<file path="config.mk">
export PLATFORM = asap7
export DESIGN_NAME = imem_loader_flat
export DESIGN_NICKNAME = d
export VERILOG_FILES = /design/src/rtl/imem_loader_pkg.sv /design/src/rtl/imem_loader_if.sv /design/src/rtl/imem_loader_byte_packer.sv /design/src/rtl/imem_loader.sv /design/src/flat_wrapper.sv
export SDC_FILE = /design/constraint.sdc
export NUM_CORES = 1
export LEC_CHECK = 0
export ABC_AREA = 1
export ABC_CLOCK_PERIOD_IN_PS = 1070
export BUFFER_PORTS_ARGS = -buffer_cell BUFx2_ASAP7_75t_R
export CORE_ASPECT_RATIO = 0.8
export CORE_MARGIN = 1.2
export CORE_UTILIZATION = 64
export CORNER = TC
export CTS_CLUSTER_DIAMETER = 15
export CTS_CLUSTER_SIZE = 16
export DETAILED_ROUTE_END_ITERATION = 10
export PLACE_DENSITY = 0.95
export SLEW_MARGIN = 30
export SYNTH_ARGS = -nofsm -noshare
export SYNTH_HDL_FRONTEND = slang
export SYNTH_HIERARCHICAL = 1
export SYNTH_MINIMUM_KEEP_SIZE = 0
export SYNTH_SLANG_ARGS = --single-unit
export TNS_END_PERCENT = 20
</file>
<file path="constraint.sdc">
# times in ps, capacitances in fF
create_clock -name clk -period 1070 [get_ports clk]
set_clock_uncertainty 5 [all_clocks]
set_input_delay 214 -clock clk [delete_from_list [all_inputs] [get_ports clk]]
set_output_delay 214 -clock clk [all_outputs]
set_load 2 [all_outputs]
</file>
<file path="src/rtl/imem_loader_pkg.sv">
// Shared types and constants for the instruction-memory loader.
package imem_loader_pkg;

   localparam int unsigned BYTES_PER_WORD = 4;
   localparam int unsigned BYTE_IDX_W     = $clog2(BYTES_PER_WORD);

   typedef logic [BYTE_IDX_W-1:0] byte_idx_t;

   typedef enum logic [2:0] {
      IDLE,
      HDR,
      DATA,
      WRITE,
      DONE,
      CHK,
      ERROR
   } state_e;

endpackage

</file>
<file path="src/rtl/imem_loader_if.sv">
// Host byte stream plus instruction-RAM write port; master = loader side.
interface imem_loader_if #(
   parameter int unsigned ADDRESS_WIDTH = 5,
   parameter int unsigned DATA_WIDTH    = 32
);
   logic [7:0]               byte_in;
   logic                     byte_valid;
   logic                     byte_ready;
   logic                     wr_en;
   logic [ADDRESS_WIDTH-1:0] wr_addr;
   logic [DATA_WIDTH-1:0]    wr_data;

   modport master (
      input  byte_in, byte_valid,
      output byte_ready, wr_en, wr_addr, wr_data
   );

   modport slave (
      output byte_in, byte_valid,
      input  byte_ready, wr_en, wr_addr, wr_data
   );
endinterface

</file>
<file path="src/rtl/imem_loader_byte_packer.sv">
// Little-endian byte-lane packer: byte 0 lands in bits 7:0.
module imem_loader_byte_packer #(
   parameter int unsigned DATA_WIDTH = 32
) (
   input  logic                  clk,
   input  logic                  rst,
   input  logic                  clear,
   input  logic                  load,
   input  logic [7:0]            byte_in,
   output logic [DATA_WIDTH-1:0] word_nxt,
   output logic                  word_full
);
   import imem_loader_pkg::*;

   logic [DATA_WIDTH-1:0] word_q, word_d;
   byte_idx_t             idx_q, idx_d;

   always_comb begin
      word_d = word_q;
      idx_d  = idx_q;
      if (clear) begin
         word_d = '0;
         idx_d  = '0;
      end else if (load) begin
         word_d[{idx_q, 3'b000} +: 8] = byte_in;
         idx_d                        = idx_q + byte_idx_t'(1);
      end
   end

   // word_nxt exposes the word including the byte being accepted this cycle
   assign word_nxt  = word_d;
   assign word_full = load && !clear && (idx_q == byte_idx_t'(BYTES_PER_WORD - 1));

   always_ff @(posedge clk or negedge rst) begin
      if (!rst) begin
         word_q <= '0;
         idx_q  <= '0;
      end else begin
         word_q <= word_d;
         idx_q  <= idx_d;
      end
   end

endmodule

</file>
<file path="src/rtl/imem_loader.sv">
// Instruction-memory loader: header byte, then packed words written from address 0.
// Optional trailing XOR checksum byte with IMEM_LOADER_CHECKSUM_EN.
module imem_loader #(
   parameter int unsigned ADDRESS_WIDTH = 5,
   parameter int unsigned DATA_WIDTH    = 32
) (
   input  logic          clk,
   input  logic          rst,
   input  logic          start,
   imem_loader_if.master bus,
   output logic          cpu_rst,
   output logic          done,
   output logic          err
);
   import imem_loader_pkg::*;

   state_e                   state_q, state_d;
   logic [ADDRESS_WIDTH-1:0] addr_q, addr_d;
   logic [ADDRESS_WIDTH-1:0] last_q, last_d;
   logic [DATA_WIDTH-1:0]    wr_data_q, wr_data_d;
   logic                     xfer;
   logic                     pk_clear, pk_load, word_full;
   logic [DATA_WIDTH-1:0]    word_nxt;
`ifdef IMEM_LOADER_CHECKSUM_EN
   logic [7:0]               csum_q, csum_d;
`endif

   assign xfer     = bus.byte_valid && bus.byte_ready;
   assign pk_load  = (state_q == DATA) && xfer;
   assign pk_clear = ((state_q == HDR) && xfer) || (state_q == WRITE);

   imem_loader_byte_packer #(.DATA_WIDTH(DATA_WIDTH)) u_packer (
      .clk      (clk),
      .rst      (rst),
      .clear    (pk_clear),
      .load     (pk_load),
      .byte_in  (bus.byte_in),
      .word_nxt (word_nxt),
      .word_full(word_full)
   );

   always_ff @(posedge clk or negedge rst) begin
      if (!rst) begin
         state_q <= IDLE;
      end else begin
         state_q <= state_d;
      end
   end

   always_comb begin
      state_d = state_q;
      case (state_q)
         IDLE, DONE, ERROR: if (start) state_d = HDR;
         HDR:               if (xfer) state_d = DATA;
         DATA:              if (word_full) state_d = WRITE;
         WRITE: begin
            if (addr_q == last_q) begin
`ifdef IMEM_LOADER_CHECKSUM_EN
               state_d = CHK;
`else
               state_d = DONE;
`endif
            end else begin
               state_d = DATA;
            end
         end
`ifdef IMEM_LOADER_CHECKSUM_EN
         CHK: if (xfer) state_d = (bus.byte_in == csum_q) ? DONE : ERROR;
`endif
         default: state_d = IDLE;
      endcase
   end

   always_comb begin
      bus.byte_ready = (state_q == HDR) || (state_q == DATA) || (state_q == CHK);
      bus.wr_en      = (state_q == WRITE);
      cpu_rst        = (state_q != DONE);
      done           = (state_q == DONE);
`ifdef IMEM_LOADER_CHECKSUM_EN
      err            = (state_q == ERROR);
`else
      err            = 1'b0;
`endif
   end

   always_comb begin
      addr_d    = addr_q;
      last_d    = last_q;
      wr_data_d = wr_data_q;
      if ((state_q == HDR) && xfer) begin
         last_d = bus.byte_in[ADDRESS_WIDTH-1:0];
         addr_d = '0;
      end
      if (word_full) begin
         wr_data_d = word_nxt;
      end
      // address only advances when another word follows, so it never wraps
      if ((state_q == WRITE) && (addr_q != last_q)) begin
         addr_d = addr_q + ADDRESS_WIDTH'(1);
      end
   end

`ifdef IMEM_LOADER_CHECKSUM_EN
   always_comb begin
      csum_d = csum_q;
      if ((state_d == HDR) && (state_q != HDR)) begin
         csum_d = '0;
      end else if (pk_load) begin
         csum_d = csum_q ^ bus.byte_in;
      end
   end

   always_ff @(posedge clk or negedge rst) begin
      if (!rst) begin
         csum_q <= '0;
      end else begin
         csum_q <= csum_d;
      end
   end
`endif

   always_ff @(posedge clk or negedge rst) begin
      if (!rst) begin
         addr_q    <= '0;
         last_q    <= '0;
         wr_data_q <= '0;
      end else begin
         addr_q    <= addr_d;
         last_q    <= last_d;
         wr_data_q <= wr_data_d;
      end
   end

   assign bus.wr_addr = addr_q;
   assign bus.wr_data = wr_data_q;

endmodule

</file>
<file path="src/flat_wrapper.sv">
// flat-port wrapper written by rule: the top's interface ports become plain ports
module imem_loader_flat import imem_loader_pkg::*;
#(
   parameter int unsigned ADDRESS_WIDTH = 5,
   parameter int unsigned DATA_WIDTH    = 32
)
  (clk, rst, start, cpu_rst, done, err, bus_byte_in, bus_byte_valid, bus_byte_ready, bus_wr_en, bus_wr_addr, bus_wr_data);
  imem_loader_if #(.ADDRESS_WIDTH(ADDRESS_WIDTH), .DATA_WIDTH(DATA_WIDTH)) bus_i ();
  input  logic clk;
  input  logic rst;
  input  logic start;
  output logic cpu_rst;
  output logic done;
  output logic err;
  input wire logic [$bits(bus_i.byte_in)-1:0] bus_byte_in;
  input wire logic [$bits(bus_i.byte_valid)-1:0] bus_byte_valid;
  output wire logic [$bits(bus_i.byte_ready)-1:0] bus_byte_ready;
  output wire logic [$bits(bus_i.wr_en)-1:0] bus_wr_en;
  output wire logic [$bits(bus_i.wr_addr)-1:0] bus_wr_addr;
  output wire logic [$bits(bus_i.wr_data)-1:0] bus_wr_data;
  assign bus_i.byte_in = bus_byte_in;
  assign bus_i.byte_valid = bus_byte_valid;
  assign bus_byte_ready = bus_i.byte_ready;
  assign bus_wr_en = bus_i.wr_en;
  assign bus_wr_addr = bus_i.wr_addr;
  assign bus_wr_data = bus_i.wr_data;
  imem_loader #(.ADDRESS_WIDTH(ADDRESS_WIDTH), .DATA_WIDTH(DATA_WIDTH)) u_core (.clk(clk), .rst(rst), .start(start), .bus(bus_i), .cpu_rst(cpu_rst), .done(done), .err(err));
endmodule
</file>
==> flow_metrics.tcl, run 1 <==
set metrics [dict create \
    critPathRequiredTime_ps 1120 \
    layout_min_cycle_time_ps 597 \
    fmax_mhz 1680 \
    synth_seq_cells 79 \
    htreeDepth 3 \
    antenna_cells 0 \
    setup-tns-final_ps 0 \
    numPortBuffers 52 \
    grt_pass1_wl_um 1670 \
    p_per_area_nw_per_um2 5830 \
    grt_pass1_vias 3464 \
    area_delta_synth_final_pct 14.3 \
    start_util 0.673 \
    synth_adder_area_share 0 \
    setup_violations 0 \
    vdd_drop_max_mv 2.72 \
    grt_util_all_layers 0.0858 \
    routed_wl_um 1020 \
    finalCritPeriodShare 0.558 \
    yosysWarnings 34 \
    core_area_um2 91.3 \
    clock_path_buffers 2 \
    synth_top_area_share 0.488 \
    clockRootBuffer "BUFx4" \
    clk_pin_slew_ps 22 \
    grt_max_degree 80 \
    m2Wirelength_um 355 \
    final_layout_size_suffix_gt1_frac 0.219 \
    ctsHoldBuffers 0 \
    hold_violations 0 \
    nets 539 \
    synthTopCellsByArea "DFFASRHQNx1, OAI21x1, NOR2x1" \
    worstPathArrival_ps 647 \
    ys_types 31 \
    rsz0062_at_grt "false" \
    worstMarginPinSlew_ps 184 \
    p_total_uw 409 \
    slew_headroom 0.426 \
    cts_setup_buffers 0 \
    cts_tree "built" \
    wl_m3_um 510 \
    hpwl_um 746 \
    report.final.slew_viol_count 0 \
    avgSynthCellArea_um2 0.151 \
    insertion_delay_ps 62 \
    synth_compound_area_frac 0.174 \
    cts_resized 0 \
    synth-seq-area-share 0.488 \
    min_path_type "reg -> reg" \
    dieHeight_um 11.2 \
    viasPerCell 6.47 \
    placed_cell_area_um2 68.2 \
    dr_wl_m4_um 132 \
    drc 0 \
    ioPinCount 54 \
    fin_util 0.769 \
    syn_inst 407 \
    start_kind "input port" \
    gp_congestion 0.552 \
    highest_layer "M5" \
    synth-simple-area-share 0.220 \
    synth_comb_area_leader "simple AND/OR/NAND/NOR gates" \
    dr.pass1.iters 4 \
    path_class "in -> reg" \
    fin_hold_ws_ps 48.4 \
    wl_per_cell_um 1.72 \
    cts_num_sinks 79 \
    leakage_uw 0.0445 \
    worstPathMaxFanout 35 \
    yosys.area.top_type "DFFASRHQNx1" \
    grt_overflow 0 \
    stdcell_area_um2 70.2 \
    cts_inserted_buffers 9 \
    netlist_area_um2 61.4 \
    die-area_um2 149 \
    fp.dieW_um 13.4 \
    ant_nets 0 \
    maxCapViolCount 0 \
    end_kind "register" \
    row_count 31 \
    vias 3831 \
    synth-xor-area-share 0.0318 \
    drt_iter0_markers 90 \
    outcome "complete, no violations" \
]
-- worst max-delay path, stage by stage --
cell,delay (ps)
BUFx2,24
NAND2x2,37
NAND2x1,40
BUFx6f,35
BUFx6f,26
NOR2x2,38
AND2x2,89
BUFx3,76
NOR2x1,24
AO21x1,26
-- per-stage QoR --
step | instances | setup WS (ps)
2_1_floorplan | 484 | 579
3_3_place_gp | 576 | 377
4_1_cts | 590 | 433
5_1_grt | 592 | 461
3_5_place_dp | 576 | 361
6_report | 592 | 473
-- sequential cells by signal, summed over array words and instances, names as in the netlist --
signal,count
u_core/bus.wr_addr,5
u_core/bus.wr_data,32
u_core/last_q,5
u_core/state_q,3
u_core/u_packer/idx_q,2
u_core/u_packer/word_q,32
-- kinds of logic after synthesis --
kind of cell,after synthesis
AO/OA/AOI/OAI,102
AND/OR/NAND/NOR,128
buffers and inverters,83
XOR/XNOR,12
flip-flops,79
other,3
-- layout make-up --
type | instances | area, um^2
Tap cell | 62 | 1.81
Sequential cell | 79 | 29.9
Timing Repair Buffer | 56 | 4.27
Multi-Input combinational cell | 242 | 26.2
Inverter | 59 | 2.83
Clock inverter | 2 | 0.160
Tie cell | 80 | 3.50
Fill cell | 414 | 21.1
Clock buffer | 12 | 1.50
-- path summary, 6_finish.rpt --
check                                           from                          to  slack [ps]  depth (start not counted)
max in group asynchronous                        rst  u_core/u_packer/word_q[11]         820                          2
setup reg to reg                   u_core/state_q[0]       u_core/bus.wr_data[8]         491                         12
hold reg to reg            u_core/u_packer/word_q[9]   u_core/u_packer/word_q[9]          48                          1
setup / recovery                      bus_byte_valid       u_core/bus.wr_data[8]         473                         10
hold / removal             u_core/u_packer/word_q[9]   u_core/u_packer/word_q[9]          48                          1
min in group asynchronous                        rst   u_core/u_packer/word_q[1]         194                          2
-- synth_stat cells --
library cell	n
TIELOx1	1
AOI21x1	19
OA21x2	5
BUFx2	13
INVx3	2
XNOR2x1	1
XOR2x2	8
INVx2	9
NAND2x1	37
TIEHIx1	2
BUFx3	3
BUFx6f	7
XNOR2x2	2
INVx5	1
INVx1	47
OAI21x1	37
NAND2x2	5
OR3x1	1
BUFx4f	1
NOR2x1	48
AND2x2	6
DFFASRHQNx1	79
NOR2x2	6
AND3x1	3
NOR3x2	1
OAI22x1	1
NAND3x1	11
NOR3x1	9
AO21x1	40
XOR2x1	1
OR3x2	1
-- where the power goes --
group          switching, uW  leakage (uW)  internal, uW  total [uW]
sequential              30.5        0.0134           123         154
clock                   28.3       0.00211          26.9        55.2
combinational            118        0.0290          81.6         200
-- placed cells by master (no fill, tap or decap), drive strengths merged, types with 3 or more instances in the layout --
cell	Yosys	routed
DFFASRHQN	79	79
NAND2	42	42
AOI21	19	19
TIEHI	2	79
INV	59	61
XOR2	9	9
OA21	5	5
NOR2	54	54
AND2	6	6
XNOR2	3	3
OAI21	37	37
NAND3	11	11
BUF	24	68
NOR3	10	10
AND3	3	3
AO21	40	40
-- layer usage --
metal,GRT usage,up-vias
M1,-,1422
M2,0.202,2057
M3,0.168,318
M4,0.0290,34
M5,0.0212,0
M6,0,0
M7,0,-
No activity file was read; power rests on OpenSTA's default activity.
==> run 2: changes to the inputs <==
- ABC_AREA: 1 -> 0
- ABC_CLOCK_PERIOD_IN_PS: 1070 -> 540
- CORE_UTILIZATION: 64 -> 53
- PLACE_DENSITY: 0.95 -> 0.9
- clock period: 1070 -> 540 ps (I/O delays scaled with it)
==> run 2 against run 1 <==
Synthesized area down 9.4%. Critical path depth unchanged. Largest cell class unchanged. Critical path type is now reg -> reg. Die area up 7.6%. Clock power up 88%. Final area down 7.4%.
==> flow_metrics.tcl, run 2 <==
set metrics [dict create \
    synth-xor-area-share 0.0115 \
    p_clk_frac 0.178 \
    synthArstFlopShare 1.00 \
    ant_nets 0 \
    synth_commonest_cells "DFFASRHQNx1, INVx1, NOR2x1" \
    seq_power_share 0.425 \
    clock_path_buffers 2 \
    grt_overflow 0 \
    die-area_um2 160 \
    clk_pin_slew_ps 24 \
    setup_violations 0 \
    synth_top_area_share 0.538 \
    start_util 0.548 \
    gp_congestion 0.556 \
    synthTopCellsByArea "DFFASRHQNx1, NOR2x1, AO21x1" \
    syn_inst 368 \
    finalCritPeriodShare 0.808 \
    wl_m3_um 469 \
    highest_layer "M5" \
    rsz0062_at_grt "false" \
    yosysWarnings 34 \
    synth_adder_area_share 0 \
    maxCapViolCount 0 \
    min_path_type "in -> async" \
    cts_num_sinks 79 \
    grt_pass1_wl_um 1610 \
    synth-simple-area-share 0.182 \
    worstMarginPinSlew_ps 120 \
    synth-seq-area-share 0.538 \
    drc 0 \
    yosys.area.top_type "DFFASRHQNx1" \
    ctsHoldBuffers 0 \
    clockRootBuffer "BUFx4" \
    synth.most_common_cell "DFFASRHQNx1" \
    dieHeight_um 11.6 \
    wl_per_cell_um 1.74 \
    layout_min_cycle_time_ps 436 \
    nets 506 \
    insertion_delay_ps 65 \
    hold_violations 0 \
    cts_resized 0 \
    routed_wl_um 981 \
    dr.pass1.iters 4 \
    row_count 33 \
    power_switching_uw 216 \
    numPortBuffers 52 \
    avgSynthCellArea_um2 0.151 \
    start_kind "register" \
    viasPerCell 6.60 \
    synth_seq_cells 79 \
    critPathRequiredTime_ps 583 \
    m2Wirelength_um 357 \
    ys_types 42 \
    dr_wl_m4_um 126 \
    worstPathArrival_ps 479 \
    netlist_area_um2 55.7 \
    path_class "reg -> reg" \
    setup-tns-final_ps 0 \
    synth_flop_cell "DFFASRHQNx1" \
    synth_compound_area_frac 0.168 \
    synth_comb_area_leader "simple AND/OR/NAND/NOR gates" \
    grt_pass1_vias 3276 \
    antenna_cells 0 \
    cts_tree "built" \
    vdd_drop_max_mv 2.32 \
    report.final.slew_viol_count 0 \
    sw_frac_of_total 0.372 \
    leakage_uw 0.0466 \
    htreeDepth 3 \
    vias 3730 \
    slew_headroom 0.625 \
    outcome "complete, no violations" \
    cts_inserted_buffers 9 \
    area_delta_synth_final_pct 16.7 \
    p_int_uw 365 \
    grt_util_all_layers 0.0774 \
    final_layout_size_suffix_gt1_frac 0.285 \
    grt_max_degree 51 \
    core_area_um2 102 \
    final_cell_mix "DFFASRHQNx1, TIEHIx1, INVx1, BUFx2, NOR2x1" \
    drt_iter0_markers 122 \
    comb_power_share 0.397 \
    worstPathMaxFanout 32 \
    fp.dieW_um 13.9 \
    ioPinCount 54 \
    fin_hold_ws_ps 35.7 \
    hpwl_um 708 \
    cts_setup_buffers 0 \
    fmax_mhz 2290 \
    p_total_uw 581 \
    p_per_area_nw_per_um2 8940 \
    end_kind "register" \
]
[run 2: critical path: stages (launching register included)]
cell and delay [ps]:
DFFASRHQNx1 86, INVx3 18, AND2x2 27, AND3x1 26, BUFx3 34, OR2x2 49
INVx1 18, AND2x2 53, BUFx6f 46, NOR2x1 18, AO21x1 19
[run 2: logic make-up (layout without fill, tap and decap cells)]
logic type,Yosys count,count (layout)
other cells,3,80
simple gates,105,105
buf+inv,88,142
flops,79,79
xor+xnor,4,4
compound gates,89,89
[run 2: metrics by stage]
stage               instance area, um^2  setup slack, ps  utilization  instances
floorplan                          59.0              124            -        445
global placement                   62.9              113        0.619        547
detailed placement                 62.9              104        0.619        547
CTS                                64.5              113        0.635        563
global route                       65.0             88.1        0.640        565
finish                             65.0              104        0.640        565
[run 2: power by group through the flow]
stage / combinational (uW) / clock [uW] / sequential, uW
2_1_floorplan: 201 / 0 / 246
4_1_cts: 230 / 104 / 247
3_5_place_dp: 229 / 0 / 251
5_1_grt: 243 / 110 / 250
6_report: 231 / 104 / 247
3_3_place_gp: 225 / 0 / 250
[run 2: path summary, 6_finish.rpt]
| kind | cells past startpoint | startpoint | slack, ps | end |
|---|---|---|---|---|
| max | 10 | u_core/state_q[0] | 104 | u_core/bus.wr_data[31] |
| min | 1 | rst | 36 | u_core/state_q[1] |
| max reg2reg | 10 | u_core/state_q[0] | 104 | u_core/bus.wr_data[31] |
| min reg2reg | 1 | u_core/u_packer/word_q[18] | 60 | u_core/u_packer/word_q[18] |
| max in group asynchronous | 3 | rst | 374 | u_core/bus.wr_data[22] |
| min in group clk | 1 | u_core/u_packer/word_q[18] | 60 | u_core/u_packer/word_q[18] |
[run 2: per-layer routing]
layer  GRT usage  up-vias
M4        0.0348       35
M5        0.0219        0
M1             -     1379
M2         0.183     2002
M6             0        0
M7             0        -
M3         0.143      314
[run 2: area by class of cell]
class | count | area, um^2
multi-input cells | 198 | 20.1
flip-flops and latches | 79 | 29.9
tie cells | 80 | 3.50
fillers | 501 | 36.6
well taps | 66 | 1.92
repair buffers | 60 | 4.87
clock buffers | 11 | 1.20
clock inverters | 5 | 0.379
inverters | 66 | 2.99
